--- src/rtl/axi4_master_pkg.sv ---
// axi4_master_pkg
// Shared types and helpers for the AXI4 master burst engine:
//   state_t     - engine FSM states
//   RESP_*      - AXI response encodings
//   BURST_*     - AXI burst-type encodings
//   resp_worse  - picks the more severe of two responses
//   cmd_legal   - size / burst-type / wrap-length legality of a command
package axi4_master_pkg;

    typedef enum logic [2:0] {
        ST_IDLE,
        ST_AW,
        ST_W,
        ST_B,
        ST_AR,
        ST_R,
        ST_DONE
    } state_t;

    localparam logic [1:0] RESP_OKAY   = 2'b00;
    localparam logic [1:0] RESP_EXOKAY = 2'b01;
    localparam logic [1:0] RESP_SLVERR = 2'b10;
    localparam logic [1:0] RESP_DECERR = 2'b11;

    localparam logic [1:0] BURST_FIXED = 2'b00;
    localparam logic [1:0] BURST_INCR  = 2'b01;
    localparam logic [1:0] BURST_WRAP  = 2'b10;
    localparam logic [1:0] BURST_RSVD  = 2'b11;

    // Severity rank: DECERR > SLVERR > OKAY > EXOKAY. EXOKAY ranks lowest
    // so it can seed the read accumulator and be displaced by any real beat.
    function automatic logic [1:0] resp_rank(input logic [1:0] r);
        logic [1:0] rank;
        case (r)
            RESP_DECERR: rank = 2'd3;
            RESP_SLVERR: rank = 2'd2;
            RESP_OKAY:   rank = 2'd1;
            default:     rank = 2'd0;
        endcase
        return rank;
    endfunction

    function automatic logic [1:0] resp_worse(input logic [1:0] a, input logic [1:0] b);
        return (resp_rank(a) >= resp_rank(b)) ? a : b;
    endfunction

    // Beat-count limit against MAX_BURST_LEN is checked by the caller, which
    // owns that parameter.
    function automatic logic cmd_legal(input logic [7:0] len, input logic [2:0] size,
                                       input logic [1:0] burst, input int data_bytes);
        logic ok;
        int   beat_bytes;
        ok         = 1'b1;
        beat_bytes = 1 << size;
        if (beat_bytes > data_bytes) ok = 1'b0;
        if (burst == BURST_RSVD) ok = 1'b0;
        if (burst == BURST_WRAP &&
            !(len == 8'd1 || len == 8'd3 || len == 8'd7 || len == 8'd15)) ok = 1'b0;
        return ok;
    endfunction

endpackage

--- src/rtl/axi4_if.sv ---
// axi4_if
// AXI4 bus bundle shared by the burst engine and its slave.
//   Parameters DATA_WIDTH / ADDR_WIDTH / ID_WIDTH size the payload fields.
//   modport master: drives AW/W/AR payload+VALID and BREADY/RREADY.
interface axi4_if #(
    parameter int DATA_WIDTH = 64,
    parameter int ADDR_WIDTH = 32,
    parameter int ID_WIDTH   = 4
);
    logic [ID_WIDTH-1:0]     awid;
    logic [ADDR_WIDTH-1:0]   awaddr;
    logic [7:0]              awlen;
    logic [2:0]              awsize;
    logic [1:0]              awburst;
    logic                    awlock;
    logic [3:0]              awcache;
    logic [2:0]              awprot;
    logic [3:0]              awqos;
    logic                    awvalid;
    logic                    awready;

    logic [DATA_WIDTH-1:0]   wdata;
    logic [DATA_WIDTH/8-1:0] wstrb;
    logic                    wlast;
    logic                    wvalid;
    logic                    wready;

    logic [ID_WIDTH-1:0]     bid;
    logic [1:0]              bresp;
    logic                    bvalid;
    logic                    bready;

    logic [ID_WIDTH-1:0]     arid;
    logic [ADDR_WIDTH-1:0]   araddr;
    logic [7:0]              arlen;
    logic [2:0]              arsize;
    logic [1:0]              arburst;
    logic                    arlock;
    logic [3:0]              arcache;
    logic [2:0]              arprot;
    logic [3:0]              arqos;
    logic                    arvalid;
    logic                    arready;

    logic [ID_WIDTH-1:0]     rid;
    logic [DATA_WIDTH-1:0]   rdata;
    logic [1:0]              rresp;
    logic                    rlast;
    logic                    rvalid;
    logic                    rready;

    modport master (
        output awid, awaddr, awlen, awsize, awburst, awlock, awcache, awprot, awqos, awvalid,
        input  awready,
        output wdata, wstrb, wlast, wvalid,
        input  wready,
        input  bid, bresp, bvalid,
        output bready,
        output arid, araddr, arlen, arsize, arburst, arlock, arcache, arprot, arqos, arvalid,
        input  arready,
        input  rid, rdata, rresp, rlast, rvalid,
        output rready
    );
endinterface

--- src/rtl/axi4_master_cmd_check.sv ---
// axi4_master_cmd_check
// Combinational legality check of the incoming command plus a register that
// captures the command when the engine accepts it.
//   clk, reset         - clock, async active-high reset
//   capture            - accept strobe from the engine FSM
//   cmd_*              - raw command fields
//   legal              - command is legal (combinational on cmd_*)
//   q_write..q_burst   - captured command, stable for the whole burst
module axi4_master_cmd_check
    import axi4_master_pkg::*;
#(
    parameter int ADDR_WIDTH    = 32,
    parameter int DATA_WIDTH    = 64,
    parameter int MAX_BURST_LEN = 16
) (
    input  logic                  clk,
    input  logic                  reset,
    input  logic                  capture,
    input  logic                  cmd_write,
    input  logic [ADDR_WIDTH-1:0] cmd_addr,
    input  logic [7:0]            cmd_len,
    input  logic [2:0]            cmd_size,
    input  logic [1:0]            cmd_burst,
    output logic                  legal,
    output logic                  q_write,
    output logic [ADDR_WIDTH-1:0] q_addr,
    output logic [7:0]            q_len,
    output logic [2:0]            q_size,
    output logic [1:0]            q_burst
);

    localparam int         DATA_BYTES = DATA_WIDTH / 8;
    localparam logic [8:0] LEN_LIMIT  = 9'(MAX_BURST_LEN - 1);

    always_comb begin
        legal = cmd_legal(cmd_len, cmd_size, cmd_burst, DATA_BYTES) &&
                ({1'b0, cmd_len} <= LEN_LIMIT);
    end

    always_ff @(posedge clk or posedge reset) begin
        if (reset) begin
            q_write <= 1'b0;
            q_addr  <= '0;
            q_len   <= '0;
            q_size  <= '0;
            q_burst <= '0;
        end else if (capture) begin
            q_write <= cmd_write;
            q_addr  <= cmd_addr;
            q_len   <= cmd_len;
            q_size  <= cmd_size;
            q_burst <= cmd_burst;
        end
    end

endmodule

--- src/rtl/axi4_master_burst_engine.sv ---
// axi4_master_burst_engine
// Turns one command into a complete AXI4 write or read burst.
//   clk, reset              - clock, async active-high reset
//   master                  - AXI4 master modport
//   cmd_*                   - command handshake and fields (len = beats-1)
//   wd_*                    - write-beat stream, passed through to W
//   rd_*                    - read-beat stream, passed through from R
//   done_valid/resp/err     - one-cycle completion with worst response
// Optional build macro AXI4_MASTER_BURST_ENGINE_STATS_EN adds saturating
// counters stat_wr_bursts, stat_rd_bursts, stat_err and stat_busy_cycles.
module axi4_master_burst_engine
    import axi4_master_pkg::*;
#(
    parameter int DATA_WIDTH    = 64,
    parameter int ADDR_WIDTH    = 32,
    parameter int ID_WIDTH      = 4,
    parameter int MAX_BURST_LEN = 16,
    parameter int ID_VALUE      = 0
) (
    input  logic                    clk,
    input  logic                    reset,
    axi4_if.master                  master,
    input  logic                    cmd_valid,
    output logic                    cmd_ready,
    input  logic                    cmd_write,
    input  logic [ADDR_WIDTH-1:0]   cmd_addr,
    input  logic [7:0]              cmd_len,
    input  logic [2:0]              cmd_size,
    input  logic [1:0]              cmd_burst,
    input  logic                    wd_valid,
    output logic                    wd_ready,
    input  logic [DATA_WIDTH-1:0]   wd_data,
    input  logic [DATA_WIDTH/8-1:0] wd_strb,
    output logic                    rd_valid,
    input  logic                    rd_ready,
    output logic [DATA_WIDTH-1:0]   rd_data,
    output logic                    rd_last,
    output logic                    done_valid,
    output logic [1:0]              done_resp,
    output logic                    done_err
`ifdef AXI4_MASTER_BURST_ENGINE_STATS_EN
    ,
    output logic [31:0]             stat_wr_bursts,
    output logic [31:0]             stat_rd_bursts,
    output logic [15:0]             stat_err,
    output logic [31:0]             stat_busy_cycles
`endif
);

    state_t state, next_state;

    logic                  cmd_ok;
    logic                  accept;
    logic                  q_write;
    logic [ADDR_WIDTH-1:0] q_addr;
    logic [7:0]            q_len;
    logic [2:0]            q_size;
    logic [1:0]            q_burst;

    logic [7:0]            beat_count;
    logic [1:0]            resp_acc;
    logic                  err_acc;
    logic                  rejected;

    logic                  idle_ready;
    logic                  aw_phase;
    logic                  w_phase;
    logic                  b_phase;
    logic                  ar_phase;
    logic                  r_phase;
    logic                  done_phase;
    logic                  last_beat;
    logic                  w_fire;
    logic                  r_fire;

    assign accept = (state == ST_IDLE) && cmd_valid;

    axi4_master_cmd_check #(
        .ADDR_WIDTH   (ADDR_WIDTH),
        .DATA_WIDTH   (DATA_WIDTH),
        .MAX_BURST_LEN(MAX_BURST_LEN)
    ) u_cmd_check (
        .clk      (clk),
        .reset    (reset),
        .capture  (accept),
        .cmd_write(cmd_write),
        .cmd_addr (cmd_addr),
        .cmd_len  (cmd_len),
        .cmd_size (cmd_size),
        .cmd_burst(cmd_burst),
        .legal    (cmd_ok),
        .q_write  (q_write),
        .q_addr   (q_addr),
        .q_len    (q_len),
        .q_size   (q_size),
        .q_burst  (q_burst)
    );

    assign last_beat = (beat_count == q_len);
    assign w_fire    = w_phase && wd_valid && master.wready;
    assign r_fire    = r_phase && master.rvalid && rd_ready;

    always_ff @(posedge clk or posedge reset) begin
        if (reset) state <= ST_IDLE;
        else       state <= next_state;
    end

    always_comb begin
        next_state = state;
        idle_ready = 1'b0;
        aw_phase   = 1'b0;
        w_phase    = 1'b0;
        b_phase    = 1'b0;
        ar_phase   = 1'b0;
        r_phase    = 1'b0;
        done_phase = 1'b0;
        case (state)
            ST_IDLE: begin
                idle_ready = 1'b1;
                if (cmd_valid) begin
                    if (!cmd_ok)        next_state = ST_DONE;
                    else if (cmd_write) next_state = ST_AW;
                    else                next_state = ST_AR;
                end
            end
            ST_AW: begin
                aw_phase = 1'b1;
                if (master.awready) next_state = ST_W;
            end
            ST_W: begin
                w_phase = 1'b1;
                if (wd_valid && master.wready && last_beat) next_state = ST_B;
            end
            ST_B: begin
                b_phase = 1'b1;
                if (master.bvalid) next_state = ST_DONE;
            end
            ST_AR: begin
                ar_phase = 1'b1;
                if (master.arready) next_state = ST_R;
            end
            ST_R: begin
                r_phase = 1'b1;
                if (master.rvalid && rd_ready && master.rlast) next_state = ST_DONE;
            end
            ST_DONE: begin
                done_phase = 1'b1;
                next_state = ST_IDLE;
            end
            default: next_state = ST_IDLE;
        endcase
    end

    // Beat counting and response/error accumulation. A rejected command
    // seeds SLVERR + error; a legal one seeds EXOKAY so the first real
    // response always replaces it. On reads, RLAST must coincide with the
    // final expected beat; any disagreement flags an error but the burst
    // still runs until the slave's RLAST.
    always_ff @(posedge clk or posedge reset) begin
        if (reset) begin
            beat_count <= '0;
            resp_acc   <= RESP_OKAY;
            err_acc    <= 1'b0;
            rejected   <= 1'b0;
        end else begin
            case (state)
                ST_IDLE: begin
                    if (cmd_valid) begin
                        beat_count <= '0;
                        rejected   <= !cmd_ok;
                        err_acc    <= !cmd_ok;
                        resp_acc   <= cmd_ok ? RESP_EXOKAY : RESP_SLVERR;
                    end
                end
                ST_W: begin
                    if (w_fire) beat_count <= beat_count + 8'd1;
                end
                ST_B: begin
                    if (master.bvalid) resp_acc <= master.bresp;
                end
                ST_R: begin
                    if (r_fire) begin
                        beat_count <= beat_count + 8'd1;
                        resp_acc   <= resp_worse(resp_acc, master.rresp);
                        if (master.rlast != last_beat) err_acc <= 1'b1;
                    end
                end
                default: ;
            endcase
        end
    end

    // cmd_ready is masked by reset so every output reads 0 during reset.
    assign cmd_ready = idle_ready && !reset;

    assign master.awid    = ID_WIDTH'(ID_VALUE);
    assign master.awaddr  = q_addr;
    assign master.awlen   = q_len;
    assign master.awsize  = q_size;
    assign master.awburst = q_burst;
    assign master.awlock  = 1'b0;
    assign master.awcache = 4'd0;
    assign master.awprot  = 3'd0;
    assign master.awqos   = 4'd0;
    assign master.awvalid = aw_phase;

    assign master.wvalid  = w_phase && wd_valid;
    assign master.wdata   = w_phase ? wd_data : '0;
    assign master.wstrb   = w_phase ? wd_strb : '0;
    assign master.wlast   = w_phase && last_beat;
    assign wd_ready       = w_phase && master.wready;

    assign master.bready  = b_phase;

    assign master.arid    = ID_WIDTH'(ID_VALUE);
    assign master.araddr  = q_addr;
    assign master.arlen   = q_len;
    assign master.arsize  = q_size;
    assign master.arburst = q_burst;
    assign master.arlock  = 1'b0;
    assign master.arcache = 4'd0;
    assign master.arprot  = 3'd0;
    assign master.arqos   = 4'd0;
    assign master.arvalid = ar_phase;

    assign master.rready  = r_phase && rd_ready;
    assign rd_valid       = r_phase && master.rvalid;
    assign rd_data        = r_phase ? master.rdata : '0;
    assign rd_last        = r_phase && master.rlast;

    assign done_valid     = done_phase;
    assign done_resp      = done_phase ? resp_acc : RESP_OKAY;
    assign done_err       = done_phase && err_acc;

`ifdef AXI4_MASTER_BURST_ENGINE_STATS_EN
    // Saturating activity counters. Rejected commands count only as errors,
    // never as completed bursts.
    always_ff @(posedge clk or posedge reset) begin
        if (reset) begin
            stat_wr_bursts   <= '0;
            stat_rd_bursts   <= '0;
            stat_err         <= '0;
            stat_busy_cycles <= '0;
        end else begin
            if (done_phase && !rejected && q_write && stat_wr_bursts != '1)
                stat_wr_bursts <= stat_wr_bursts + 32'd1;
            if (done_phase && !rejected && !q_write && stat_rd_bursts != '1)
                stat_rd_bursts <= stat_rd_bursts + 32'd1;
            if (done_phase && (err_acc || resp_acc != RESP_OKAY) && stat_err != '1)
                stat_err <= stat_err + 16'd1;
            if (state != ST_IDLE && stat_busy_cycles != '1)
                stat_busy_cycles <= stat_busy_cycles + 32'd1;
        end
    end
`endif

endmodule

--- src/flat_wrapper.sv ---
// flat-port wrapper written by rule: the top's interface ports become plain ports
module axi4_master_burst_engine_flat import axi4_master_pkg::*;
#(
    parameter int DATA_WIDTH    = 64,
    parameter int ADDR_WIDTH    = 32,
    parameter int ID_WIDTH      = 4,
    parameter int MAX_BURST_LEN = 16,
    parameter int ID_VALUE      = 0
)
  (clk, reset, cmd_valid, cmd_ready, cmd_write, cmd_addr, cmd_len, cmd_size, cmd_burst, wd_valid, wd_ready, wd_data, wd_strb, rd_valid, rd_ready, rd_data, rd_last, done_valid, done_resp, done_err, master_awid, master_awaddr, master_awlen, master_awsize, master_awburst, master_awlock, master_awcache, master_awprot, master_awqos, master_awvalid, master_awready, master_wdata, master_wstrb, master_wlast, master_wvalid, master_wready, master_bid, master_bresp, master_bvalid, master_bready, master_arid, master_araddr, master_arlen, master_arsize, master_arburst, master_arlock, master_arcache, master_arprot, master_arqos, master_arvalid, master_arready, master_rid, master_rdata, master_rresp, master_rlast, master_rvalid, master_rready);
  axi4_if #(.DATA_WIDTH(DATA_WIDTH), .ADDR_WIDTH(ADDR_WIDTH), .ID_WIDTH(ID_WIDTH)) master_i ();
  input  logic clk;
  input  logic reset;
  input  logic cmd_valid;
  output logic cmd_ready;
  input  logic cmd_write;
  input  logic [ADDR_WIDTH-1:0] cmd_addr;
  input  logic [7:0] cmd_len;
  input  logic [2:0] cmd_size;
  input  logic [1:0] cmd_burst;
  input  logic wd_valid;
  output logic wd_ready;
  input  logic [DATA_WIDTH-1:0] wd_data;
  input  logic [DATA_WIDTH/8-1:0] wd_strb;
  output logic rd_valid;
  input  logic rd_ready;
  output logic [DATA_WIDTH-1:0] rd_data;
  output logic rd_last;
  output logic done_valid;
  output logic [1:0] done_resp;
  output logic done_err;
  output wire logic [$bits(master_i.awid)-1:0] master_awid;
  output wire logic [$bits(master_i.awaddr)-1:0] master_awaddr;
  output wire logic [$bits(master_i.awlen)-1:0] master_awlen;
  output wire logic [$bits(master_i.awsize)-1:0] master_awsize;
  output wire logic [$bits(master_i.awburst)-1:0] master_awburst;
  output wire logic [$bits(master_i.awlock)-1:0] master_awlock;
  output wire logic [$bits(master_i.awcache)-1:0] master_awcache;
  output wire logic [$bits(master_i.awprot)-1:0] master_awprot;
  output wire logic [$bits(master_i.awqos)-1:0] master_awqos;
  output wire logic [$bits(master_i.awvalid)-1:0] master_awvalid;
  input wire logic [$bits(master_i.awready)-1:0] master_awready;
  output wire logic [$bits(master_i.wdata)-1:0] master_wdata;
  output wire logic [$bits(master_i.wstrb)-1:0] master_wstrb;
  output wire logic [$bits(master_i.wlast)-1:0] master_wlast;
  output wire logic [$bits(master_i.wvalid)-1:0] master_wvalid;
  input wire logic [$bits(master_i.wready)-1:0] master_wready;
  input wire logic [$bits(master_i.bid)-1:0] master_bid;
  input wire logic [$bits(master_i.bresp)-1:0] master_bresp;
  input wire logic [$bits(master_i.bvalid)-1:0] master_bvalid;
  output wire logic [$bits(master_i.bready)-1:0] master_bready;
  output wire logic [$bits(master_i.arid)-1:0] master_arid;
  output wire logic [$bits(master_i.araddr)-1:0] master_araddr;
  output wire logic [$bits(master_i.arlen)-1:0] master_arlen;
  output wire logic [$bits(master_i.arsize)-1:0] master_arsize;
  output wire logic [$bits(master_i.arburst)-1:0] master_arburst;
  output wire logic [$bits(master_i.arlock)-1:0] master_arlock;
  output wire logic [$bits(master_i.arcache)-1:0] master_arcache;
  output wire logic [$bits(master_i.arprot)-1:0] master_arprot;
  output wire logic [$bits(master_i.arqos)-1:0] master_arqos;
  output wire logic [$bits(master_i.arvalid)-1:0] master_arvalid;
  input wire logic [$bits(master_i.arready)-1:0] master_arready;
  input wire logic [$bits(master_i.rid)-1:0] master_rid;
  input wire logic [$bits(master_i.rdata)-1:0] master_rdata;
  input wire logic [$bits(master_i.rresp)-1:0] master_rresp;
  input wire logic [$bits(master_i.rlast)-1:0] master_rlast;
  input wire logic [$bits(master_i.rvalid)-1:0] master_rvalid;
  output wire logic [$bits(master_i.rready)-1:0] master_rready;
  assign master_awid = master_i.awid;
  assign master_awaddr = master_i.awaddr;
  assign master_awlen = master_i.awlen;
  assign master_awsize = master_i.awsize;
  assign master_awburst = master_i.awburst;
  assign master_awlock = master_i.awlock;
  assign master_awcache = master_i.awcache;
  assign master_awprot = master_i.awprot;
  assign master_awqos = master_i.awqos;
  assign master_awvalid = master_i.awvalid;
  assign master_i.awready = master_awready;
  assign master_wdata = master_i.wdata;
  assign master_wstrb = master_i.wstrb;
  assign master_wlast = master_i.wlast;
  assign master_wvalid = master_i.wvalid;
  assign master_i.wready = master_wready;
  assign master_i.bid = master_bid;
  assign master_i.bresp = master_bresp;
  assign master_i.bvalid = master_bvalid;
  assign master_bready = master_i.bready;
  assign master_arid = master_i.arid;
  assign master_araddr = master_i.araddr;
  assign master_arlen = master_i.arlen;
  assign master_arsize = master_i.arsize;
  assign master_arburst = master_i.arburst;
  assign master_arlock = master_i.arlock;
  assign master_arcache = master_i.arcache;
  assign master_arprot = master_i.arprot;
  assign master_arqos = master_i.arqos;
  assign master_arvalid = master_i.arvalid;
  assign master_i.arready = master_arready;
  assign master_i.rid = master_rid;
  assign master_i.rdata = master_rdata;
  assign master_i.rresp = master_rresp;
  assign master_i.rlast = master_rlast;
  assign master_i.rvalid = master_rvalid;
  assign master_rready = master_i.rready;
  axi4_master_burst_engine #(.DATA_WIDTH(DATA_WIDTH), .ADDR_WIDTH(ADDR_WIDTH), .ID_WIDTH(ID_WIDTH), .MAX_BURST_LEN(MAX_BURST_LEN), .ID_VALUE(ID_VALUE)) u_core (.clk(clk), .reset(reset), .master(master_i), .cmd_valid(cmd_valid), .cmd_ready(cmd_ready), .cmd_write(cmd_write), .cmd_addr(cmd_addr), .cmd_len(cmd_len), .cmd_size(cmd_size), .cmd_burst(cmd_burst), .wd_valid(wd_valid), .wd_ready(wd_ready), .wd_data(wd_data), .wd_strb(wd_strb), .rd_valid(rd_valid), .rd_ready(rd_ready), .rd_data(rd_data), .rd_last(rd_last), .done_valid(done_valid), .done_resp(done_resp), .done_err(done_err));
endmodule
--- config.mk ---
export PLATFORM = ihp-sg13g2
export DESIGN_NAME = axi4_master_burst_engine_flat
export DESIGN_NICKNAME = d
export VERILOG_FILES = /design/src/rtl/axi4_master_pkg.sv /design/src/rtl/axi4_if.sv /design/src/rtl/axi4_master_cmd_check.sv /design/src/rtl/axi4_master_burst_engine.sv /design/src/flat_wrapper.sv
export SDC_FILE = /design/constraint.sdc
export NUM_CORES = 1
export LEC_CHECK = 0
export BUFFER_PORTS_ARGS = -buffer_cell sg13g2_buf_2
export CAP_MARGIN = 10
export CELL_PAD_IN_SITES_DETAIL_PLACEMENT = 2
export CELL_PAD_IN_SITES_GLOBAL_PLACEMENT = 2
export CORE_MARGIN = 25
export CORE_UTILIZATION = 21
export CTS_CLUSTER_SIZE = 8
export DETAILED_ROUTE_END_ITERATION = 12
export HOLD_SLACK_MARGIN = 0.1
export PLACE_DENSITY_LB_ADDON = 0.1
export SKIP_LAST_GASP = 1
export SLEW_MARGIN = 0
export SYNTH_ARGS = -nofsm -noshare
export SYNTH_HDL_FRONTEND = slang
export SYNTH_HIERARCHICAL = 1
export SYNTH_SLANG_ARGS = --single-unit
--- constraint.sdc ---
create_clock -name clk -period 3.1 [get_ports clk]
set_clock_uncertainty 0.2 [all_clocks]
set_input_delay 0.465 -clock clk [delete_from_list [all_inputs] [get_ports clk]]
set_output_delay 0.465 -clock clk [all_outputs]
set_load 0.005 [all_outputs]
* Word-level counts from Yosys, hierarchy flattened
Cells that the tools add are included.
Widths: inputs -> output; s select.
** Storage, ports and cells
- Register bits after elaboration :: 59
- Logic and storage cells :: 117
** Cells by class
- Add/sub/neg operators :: 1
- $lt $le $gt $ge :: 3
- Equality and inequality tests :: 28
- Shift operators :: 1
- Mux-type cells :: 43
- Reduce and logical (&&, ||, !) cells :: 33
** Operators with widths (number)
- $mux 64 :: 2
- $gt 32x5->1 const B :: 1
- $mux 8 :: 4
- $shl 1x3->32 const A :: 1
- $mux 3 :: 8
- $pmux 8 s3 :: 1
- $mux 2 :: 10
- $pmux 2 s3 :: 3
- $pmux 3 s6 :: 1
- $logic_and 1x1->1 :: 17
- $mux 1 :: 13
- $eq 2x2->1 const B :: 6
- $ne 2x1->1 const B :: 5
- $ne 2x2->1 const B :: 5
- $eq 3x3->1 const B :: 3
- $add 8x1->8 const B :: 1
- $eq 8x1->1 const B :: 1
- $eq 8x2->1 const B :: 1
- $eq 8x3->1 const B :: 1
- $eq 8x4->1 const B :: 1
- $eq 8x8->1 :: 1
- $le 8x4->1 const B :: 1
- $reduce_and 4->1 :: 2
- $eq 3x2->1 const B :: 2
- 12 further kinds :: 18

* Longest topological paths before layout
Gate-level depths: netlist of the first run.
- Word-level depth :: 11
- Gate-level depth with buffers :: 7
- Gate-level depth less buffers :: 7

* Modules after synthesis
The synthesis of the first run kept the hierarchy.
** Modules (own cells, without submodules)
- axi4_master_burst_engine :: instances 1, cells each 381, area each 3973.2 µm², sequential area each 685.8 µm²
- axi4_master_cmd_check :: instances 1, cells each 105, area each 3394.7 µm², sequential area each 2253.5 µm²

* Worst setup path before layout of the first run
OpenSTA, ideal clock, no wires.
- Path type :: reg-to-output
- Start point :: register u_core.state[1]
- End point :: output port rd_data[23]
- Data arrival time :: 846 ps
- Slack :: 1589 ps
- Cell stages (with the launch flop) :: 7
- Cell sequence :: dfrbpq_1 -> buf_8 -> nand2b_1 -> nor2_2 -> buf_2 -> buf_2 -> and2_1
** On the way
- Longest elaborated chain between the ends :: 3
** RTL lines
- start, declared :: RTL line axi4_master_burst_engine.sv:50 : state_t state, next_state;
- start signal, assigned :: RTL line axi4_master_burst_engine.sv:105 : else state <= next_state;
- $eq 3x3->1 :: RTL line axi4_master_burst_engine.sv:117 : case (state)
- $mux 1 :: RTL line axi4_master_burst_engine.sv:117
- $mux 64 :: RTL line axi4_master_burst_engine.sv:228 : assign rd_data = r_phase ? master.rdata : '0;
- end, declared :: RTL line flat_wrapper.sv:27 : output logic [DATA_WIDTH-1:0] rd_data;
No other way between the ends.

* Worst setup path in the final report of the first run
- Start point :: register u_core.state[2]
- End point :: output port master_wdata[33]
** On the way
- Longest elaborated chain between the ends :: 3
** RTL lines
- $eq 3x2->1 :: RTL line axi4_master_burst_engine.sv:117
- $mux 1 :: RTL line axi4_master_burst_engine.sv:117
- $mux 64 :: RTL line axi4_master_burst_engine.sv:208 : assign master.wdata = w_phase ? wd_data : '0;
- end, declared :: RTL line flat_wrapper.sv:43 : output wire logic [$bits(master_i.wdata)-1:0] master_wdata;
No other way between the ends.

==> results of run 1 <==
==> path summary, 6_finish.rpt <==
check                                     start                       endpoint  slack, ps  cells after the start
max                             u_core/state[2]               master_wdata[33]        700                      8
min                        u_core/beat_count[7]           u_core/beat_count[7]        120                      2
max reg2reg                     u_core/state[2]   u_core/u_cmd_check/q_addr[4]       1180                      6
min reg2reg                u_core/beat_count[7]           u_core/beat_count[7]        120                      2
max in group asynchronous                 reset  u_core/u_cmd_check/q_addr[10]       1690                      5
min in group asynchronous                 reset   u_core/u_cmd_check/q_size[1]        340                      2
==> critical path: cells and delay by family (launching register included) <==
| kind | cells | cell delay (ps) |
|---|---|---|
| buf+inv | 5 | 770 |
| simple gates | 3 | 430 |
| flops | 1 | 240 |
==> area by class of cell <==
type                    instances  area [µm²]
fillers                      2439       22100
repair buffers                477        4250
multi-input cells             313        3370
flip-flops and latches         59        2890
clock buffers                  17         749
tie cells                      32         232
inverters                       7        38.1
clock inverters                 5        27.2
==> cells in the final DEF, fill, tap and decap left out, drive strengths merged, types with 11 or more instances in the layout <==
master  instances
a21oi          11
nand2          11
nor2           13
and2          151
buf           494
tielo          32
mux2           49
dfrbpq         59
inv            12
o21ai          23
==> flip-flops by register name (all words and copies together), names as in the netlist <==
signal	flops
u_core/u_cmd_check/q_addr	32
u_core/beat_count	8
u_core/u_cmd_check/q_len	8
u_core/state	3
u_core/u_cmd_check/q_size	3
u_core/resp_acc	2
u_core/u_cmd_check/q_burst	2
u_core/err_acc	1
==> per-stage QoR <==
step,instance area [µm²],std cells
final,11600,910
after CTS,11600,910
after global routing,11600,910
after detailed placement,10800,888
after floorplan,7530,515
after global placement,10800,888
==> power by group through the flow <==
stage          Sequential [W]  Clock [W]  Combinational, W
2_1_floorplan         0.00165          0           0.00106
3_3_place_gp          0.00172          0           0.00203
3_5_place_dp          0.00173          0           0.00207
4_1_cts               0.00173    0.00108           0.00207
5_1_grt               0.00177    0.00112           0.00222
6_report              0.00172    0.00106           0.00203
==> per-layer routing <==
layer   routed length (µm)  part of all wire  up-vias
Metal1                   -                 -     2361
Metal2               22400              0.56     2263
Metal3               17400              0.44       32
Metal4                 198            0.0050        0
Metal5                   0                 0        -
==> reports/metrics.yaml, run 1 <==
outcome: "finished, violations left"
violations: "fanout limit"
busiest_layer: "Metal2"
finalWirelength_um: 40000
crit_slowest_cell: "dfrbpq_1"
nNetsFinal: 1112
synth_area_um2: 7300
drc: 0
placementRows: 48
ctsResizeCount: 0
setup_viol: 0
hp-class: "flop to flop"
syn_to_final_growth_pct: 58.4
initial_utilization: 0.217
n_antenna_cell: 0
grt_pass1_wl_um: 52000
viasPerCell: 5.12
drt-initial-drc-count: 215
crit_arrival_ps: 1740
holdWs_ps: 120
critPathRequiredTime_ps: 2430
clock_power_share: 0.221
cts_sinks: 59
coreArea_um2: 33700
fin_tns_setup_ps: 0
clock_tree.root_cell: "buf_8"
cts_tree: "done"
wl_per_cell_um: 43.9
power.density_nw_per_um2: 417
clk_latency_ps: 290
path_max_fanout: 8
vias: 4656
dp_slack_ps: 979
relSlewSlack: 0.839
p_total_w: 0.00482
clockBufferDepth: 2
cts_buffers: 17
path_cells: "nor2_2 > and2_1 > buf_1 > buf_1 > buf_1 > buf_1 > and2_1 > buf_2"
critPathLaunchType: "flop"
peakVddDrop_uv: 4870
dpl.hpwl_um: 36400
fin_ws_ps: 700
p_int_w: 0.00335
rsz0062_at_grt: "no"
post-route-util: 0.343
fmax_ghz: 0.417
path_clk_slew_ps: 30
grt-ovfl-total: 0
seqPwrFrac: 0.357
finalCritPeriodShare: 0.774
use_metal2: 0.231
p_sw_frac: 0.304
post-cts-setup-buffers: 0
use_metal4: 0.000393
grt_max_degree: 17
cts_hold_buf: 0
hold_violations: 0
max_slew.worst_pin.slew_ps: 404
tapCellCount: 0
grt_use_total: 0.0906
avgSynthCellArea_um2: 15.1
io_pins: 477
critPathCaptureType: "primary output"
die_area_um2: 55900
slew_viol_final: 0
period_minus_slack_ps: 2400
h-tree-depth: 4
critical_path.most_common_cell: "buf_1"
antenna_found_initial: 0
metal3_usage: 0.140
drive_gt1_frac: 0.507
power.switching_w: 0.00146
first_pass_iters: 4
die_h_um: 236
place_congestion: 0.714
grt_pass1_vias: 5206
port_buffers: 436
drv_fanout: 1
yosysWarningCount: 5
route.antenna.remaining_nets: 0
path_class: "flop to primary output"
p_leak_nw: 1430
syn-instance-count: 484
combinationalPowerShare: 0.422
die_w_um: 236
slowest_delay_ps: 240
cap_violations: 0
Power figures use the tool's default switching activity.
==> run 2, diff against run 1 <==
ABC_AREA = 1   (was not set)
CORE_UTILIZATION = 19   (was 21)
clock period = 2.3 ns   (was 3.1 ns; I/O delays follow)
==> run 2 against run 1 <==
Die area increased by 8.3%; largest power group unchanged; combinational power is 33% higher; highest routed layer unchanged; routed wire length shrank 2.9%; clock power is 37% higher; the run still ends with fanout limit unresolved; largest cell class unchanged.
==> reports/metrics.yaml, run 2 <==
drt-initial-drc-count: 153
first_pass_iters: 4
io_pins: 477
viasPerCell: 4.87
nNetsFinal: 1187
avgSynthCellArea_um2: 14.4
n_antenna_cell: 0
dpl.hpwl_um: 34200
clk_latency_ps: 290
path_cells: "inv_2 > nand2_1 > nor2_2 > inv_2 > buf_1 > buf_1 > buf_1 > nor2b_1 > buf_2"
syn-instance-count: 508
rsz0062_at_grt: "no"
max_slew.worst_pin.slew_ps: 309
fin_ws_ps: 194
synth_area_um2: 7300
layout_commonest_cell: "buf_2"
finalCritPeriodShare: 0.916
critical_path.most_common_cell: "buf_1"
outcome: "finished, violations left"
port_buffers: 436
cts_buffers: 17
critPathLaunchType: "flop"
h-tree-depth: 4
setup_viol: 0
p_total_w: 0.00651
p_leak_nw: 1650
reg_top3: "u_core/u_cmd_check/q_addr: 32 flops, u_core/beat_count: 8 flops, u_core/u_cmd_check/q_len: 8 flops"
mostFrequentLayoutCells: "buf_2 (440), nor2b_1 (143), dfrbpq_1 (59)"
path_max_fanout: 8
crit_arrival_ps: 1560
combinationalPowerShare: 0.417
route.antenna.remaining_nets: 0
cap_violations: 0
slowest_delay_ps: 240
critPathRequiredTime_ps: 1750
p_sw_frac: 0.310
largest_reg_flops: 32
wl_metal4_um: 82
path_class: "flop to primary output"
fin_tns_setup_ps: 0
crit_slowest_cell: "dfrbpq_1"
finalWirelength_um: 38800
fmax_ghz: 0.475
hp-class: "flop to flop"
cts_tree: "done"
coreArea_um2: 37700
top_register: "u_core/u_cmd_check/q_addr"
grt_pass1_vias: 5442
drc: 0
crit_buf_inv: 6
grt_pass1_wl_um: 52800
violations: "fanout limit"
die_h_um: 246
power.switching_w: 0.00202
p_int_w: 0.00449
clock_tree.root_cell: "buf_8"
yosysWarningCount: 5
tapCellCount: 0
peakVddDrop_uv: 13600
seqPwrFrac: 0.361
drive_gt1_frac: 0.490
nFillCells: 2717
period_minus_slack_ps: 2110
die_area_um2: 60600
wl_per_cell_um: 39.4
grt_max_degree: 17
initial_utilization: 0.194
grt_use_total: 0.0817
clock_power_share: 0.222
dp_slack_ps: 438
clockBufferDepth: 2
cts_sinks: 59
metal3WireLength_um: 17000
slew_viol_final: 0
path_clk_slew_ps: 30
grt-ovfl-total: 0
critical-path-top-delay-family: "buffers and inverters"
antenna_found_initial: 0
place_congestion: 0.649
drv_fanout: 1
relSlewSlack: 0.877
wl_metal2_um: 21800
placementRows: 51
syn_to_final_growth_pct: 69.7
power.density_nw_per_um2: 525
vias: 4796
critPathCaptureType: "primary output"
hold_violations: 0
die_w_um: 246
## run 2: worst paths after layout
kind	start	endpoint	slack (ps)	cells after the start
hold reg to reg	u_core/beat_count[7]	u_core/beat_count[7]	130	2
min in group asynchronous	reset	u_core/resp_acc[0]	160	2
setup / recovery	u_core/state[2]	master_wstrb[0]	190	9
setup reg to reg	u_core/state[0]	u_core/u_cmd_check/q_len[6]	620	6
hold / removal	u_core/beat_count[7]	u_core/beat_count[7]	130	2
max in group asynchronous	reset	u_core/u_cmd_check/q_addr[0]	1240	4
## run 2: worst min-delay path, delay by kind of cell (launching register included)
kind	cells	cell delay (ps)
flip-flops	1	200
AND/OR/NAND/NOR	2	90
## run 2: power groups by stage
stage	clock network [W]	logic, W	registers, W
detailed placement	0	0.00269	0.00236
CTS	0.00147	0.00275	0.00236
finish	0.00145	0.00271	0.00235
floorplan	0	0.00142	0.00226
global route	0.00152	0.00299	0.00241
global placement	0	0.00263	0.00234
## run 2: metrics by stage
step | cell area (µm²) | util | std cells | hold WS (ps)
CTS | 12400 | 0.329 | 985 | 129
floorplan | 7530 | - | 539 | 64.4
detailed placement | 10900 | 0.289 | 917 | 88.6
global route | 12400 | 0.329 | 985 | 147
finish | 12400 | 0.329 | 985 | 130
global placement | 10900 | 0.289 | 917 | 80.4
## run 2: metal layers
metal   global-route usage  vias up  part of all wire
Metal4                   0        0            0.0021
Metal3               0.128       14              0.44
Metal1                   -     2488                 -
Metal5                   0        -                 0
Metal2               0.208     2294              0.56
## run 2: what timing repair did
item,CTS,global route
hold endpoints to repair,46,0
hold buffers,46,0
endpoints found under the setup margin,0,5
setup buffers,0,0
gates resized for setup,0,1
## run 2: cell type report
| type | count | area, µm² | area share |
|---|---|---|---|
| Multi-Input combinational cell | 326 | 3360 | 0.271 |
| Clock inverter | 5 | 27.2 | 0.00219 |
| Inverter | 23 | 132 | 0.0107 |
| Clock buffer | 17 | 749 | 0.0604 |
| Tie cell | 32 | 232 | 0.0187 |
| Timing Repair Buffer | 523 | 5010 | 0.404 |
| Sequential cell | 59 | 2890 | 0.233 |
==> run 3, diff against run 2 <==
CELL_PAD_IN_SITES_DETAIL_PLACEMENT = 0   (was 2)
CELL_PAD_IN_SITES_GLOBAL_PLACEMENT = 1   (was 2)
CORE_UTILIZATION = 26   (was 19)
==> run 3 against run 2 <==
Sequential cell count did not move; sequential power barely moved; the flow still finishes with violations (fanout limit); cell count fell by 0.41%; clock-buffer cell count did not move; register-to-register slack got worse by 60 ps; sequential share of layout area rose by 0.086 points; critical path depth did not move.
==> reports/metrics.yaml, run 3 (synthesized netlist as in run 2, its figures left out) <==
grt_pass1_vias: 5002
die_h_um: 218
critical_path.most_common_cell: "buf_1"
rsz0062_at_grt: "no"
critPathCaptureType: "primary output"
final_area_um2: 12400
ctsResizeCount: 0
grt_pass1_wl_um: 45000
route.antenna.remaining_nets: 0
antenna_found_initial: 0
p_total_w: 0.00637
grt-ovfl-total: 0
slew_viol_final: 0
reg2reg_to: "u_core/u_cmd_check/q_len[4]"
path_class: "flop to primary output"
place_congestion: 0.678
nNetsFinal: 1183
setup_viol: 0
power.switching_w: 0.00190
hold_end: "u_core/err_acc"
hp-class: "flop to flop"
p_int_w: 0.00447
grt_use_total: 0.0889
dp_slack_ps: 508
crit_slowest_cell: "dfrbpq_1"
clock_power_share: 0.225
mostFrequentLayoutCells: "buf_2 (437), nor2b_1 (143), dfrbpq_1 (59)"
die_w_um: 218
dpl.hpwl_um: 29000
drc: 0
critPathRequiredTime_ps: 1750
initial_utilization: 0.269
tapCellCount: 0
drv_fanout: 1
fin_tns_setup_ps: 0
fin_ws_ps: 231
wl_per_cell_um: 33.6
cts_hold_buf: 45
p_sw_frac: 0.298
cap_violations: 0
relSlewSlack: 0.886
combinationalPowerShare: 0.407
clockBufferDepth: 2
min_from: "u_core/err_acc"
r2r-start: "u_core/state[1]"
grt_max_degree: 17
die_area_um2: 47400
layout_commonest_cell: "buf_2"
top_register: "u_core/u_cmd_check/q_addr"
path_clk_slew_ps: 30
finalWirelength_um: 32900
seqPwrFrac: 0.368
max_slew.worst_pin.slew_ps: 285
cts_buffers: 17
fmax_ghz: 0.483
reg_top3: "u_core/u_cmd_check/q_addr: 32 flops, u_core/beat_count: 8 flops, u_core/u_cmd_check/q_len: 8 flops"
critPathLaunchType: "flop"
rr_worst_depth: 7
outcome: "finished, violations left"
syn_to_final_growth_pct: 69.1
path_cells: "inv_2 > nand2_1 > nor2_2 > inv_1 > buf_1 > buf_1 > buf_1 > nor2b_1 > buf_2"
clock_tree.root_cell: "buf_8"
slowest_delay_ps: 240
post-cts-setup-buffers: 0
first_pass_iters: 4
drive_gt1_frac: 0.488
violations: "fanout limit"
peakVddDrop_uv: 5790
n_antenna_cell: 0
io_pins: 477
coreArea_um2: 27200
finalCritPeriodShare: 0.899
crit_buf_inv: 6
clk_latency_ps: 290
port_buffers: 436
period_minus_slack_ps: 2070
power.density_nw_per_um2: 516
r2r_setup_slack_ps: 560
placed_cell_area_um2: 10800
placementRows: 43
viasPerCell: 4.76
path_max_fanout: 8
p_leak_nw: 1030
h-tree-depth: 4
drt-initial-drc-count: 177
hold_violations: 0
min_path_cells: 2
holdWs_ps: 100
vias: 4674
cts_sinks: 59
crit_arrival_ps: 1520
largest_reg_flops: 32
critical-path-top-delay-family: "buffers and inverters"
cts_tree: "done"
==> run 3: changes by cell type in the layout (fill, tap and decap cells not counted), sizes merged <==
| cell | previous run | this run |
|---|---|---|
| buf | 494 | 491 |
| dlygate4sd3 | 46 | 45 |
==> run 3: per-stage QoR <==
stage           util  cells
2_1_floorplan      -    539
3_3_place_gp   0.399    914
3_5_place_dp   0.399    914
4_1_cts        0.455    981
5_1_grt        0.455    981
6_report       0.455    981
==> run 3: final cells by class <==
cell class / instances / area [µm²]
multi-input cells: 326 / 3360
fillers: 1691 / 14800
clock buffers: 17 / 749
tie cells: 32 / 232
inverters: 23 / 131
clock inverters: 5 / 27.2
repair buffers: 519 / 4970
flip-flops and latches: 59 / 2890
==> run 3: worst reg2reg max path, stage by stage (launching register included) <==
cell and delay (ps):
dfrbpq_1 190, buf_1 150, nor3_2 190, inv_2 100, nor2_1 110, buf_1 240
buf_1 230, mux2_2 220
==> run 3: power groups by stage <==
stage	clock, W	combinational (W)	sequential, W
finish	0.00144	0.00259	0.00234
global route	0.00151	0.00286	0.00240
CTS	0.00146	0.00263	0.00235
detailed placement	0	0.00257	0.00235
global placement	0	0.00257	0.00234
floorplan	0	0.00142	0.00226
==> run 3: how the worst max path moves through the flow <==
stage,start,endpoint,depth (start not counted)
6_report,u_core/state[2],master_wdata[42],9
5_1_grt,u_core/state[2],master_wdata[42],9
4_1_cts,u_core/state[2],master_wdata[48],9
3_5_place_dp,u_core/state[1],u_core/u_cmd_check/q_len[4],7
3_3_place_gp,u_core/state[1],u_core/u_cmd_check/q_len[6],7
2_1_floorplan,reset,u_core/u_cmd_check/q_addr[0],1
==> run 3: per-layer routing <==
metal | routed length [µm] | global-route usage | vias up
Metal1 | - | - | 2476
Metal2 | 18200 | 0.222 | 2170
Metal3 | 14500 | 0.142 | 26
Metal4 | 167 | 0 | 2
Metal5 | 17 | 0 | -
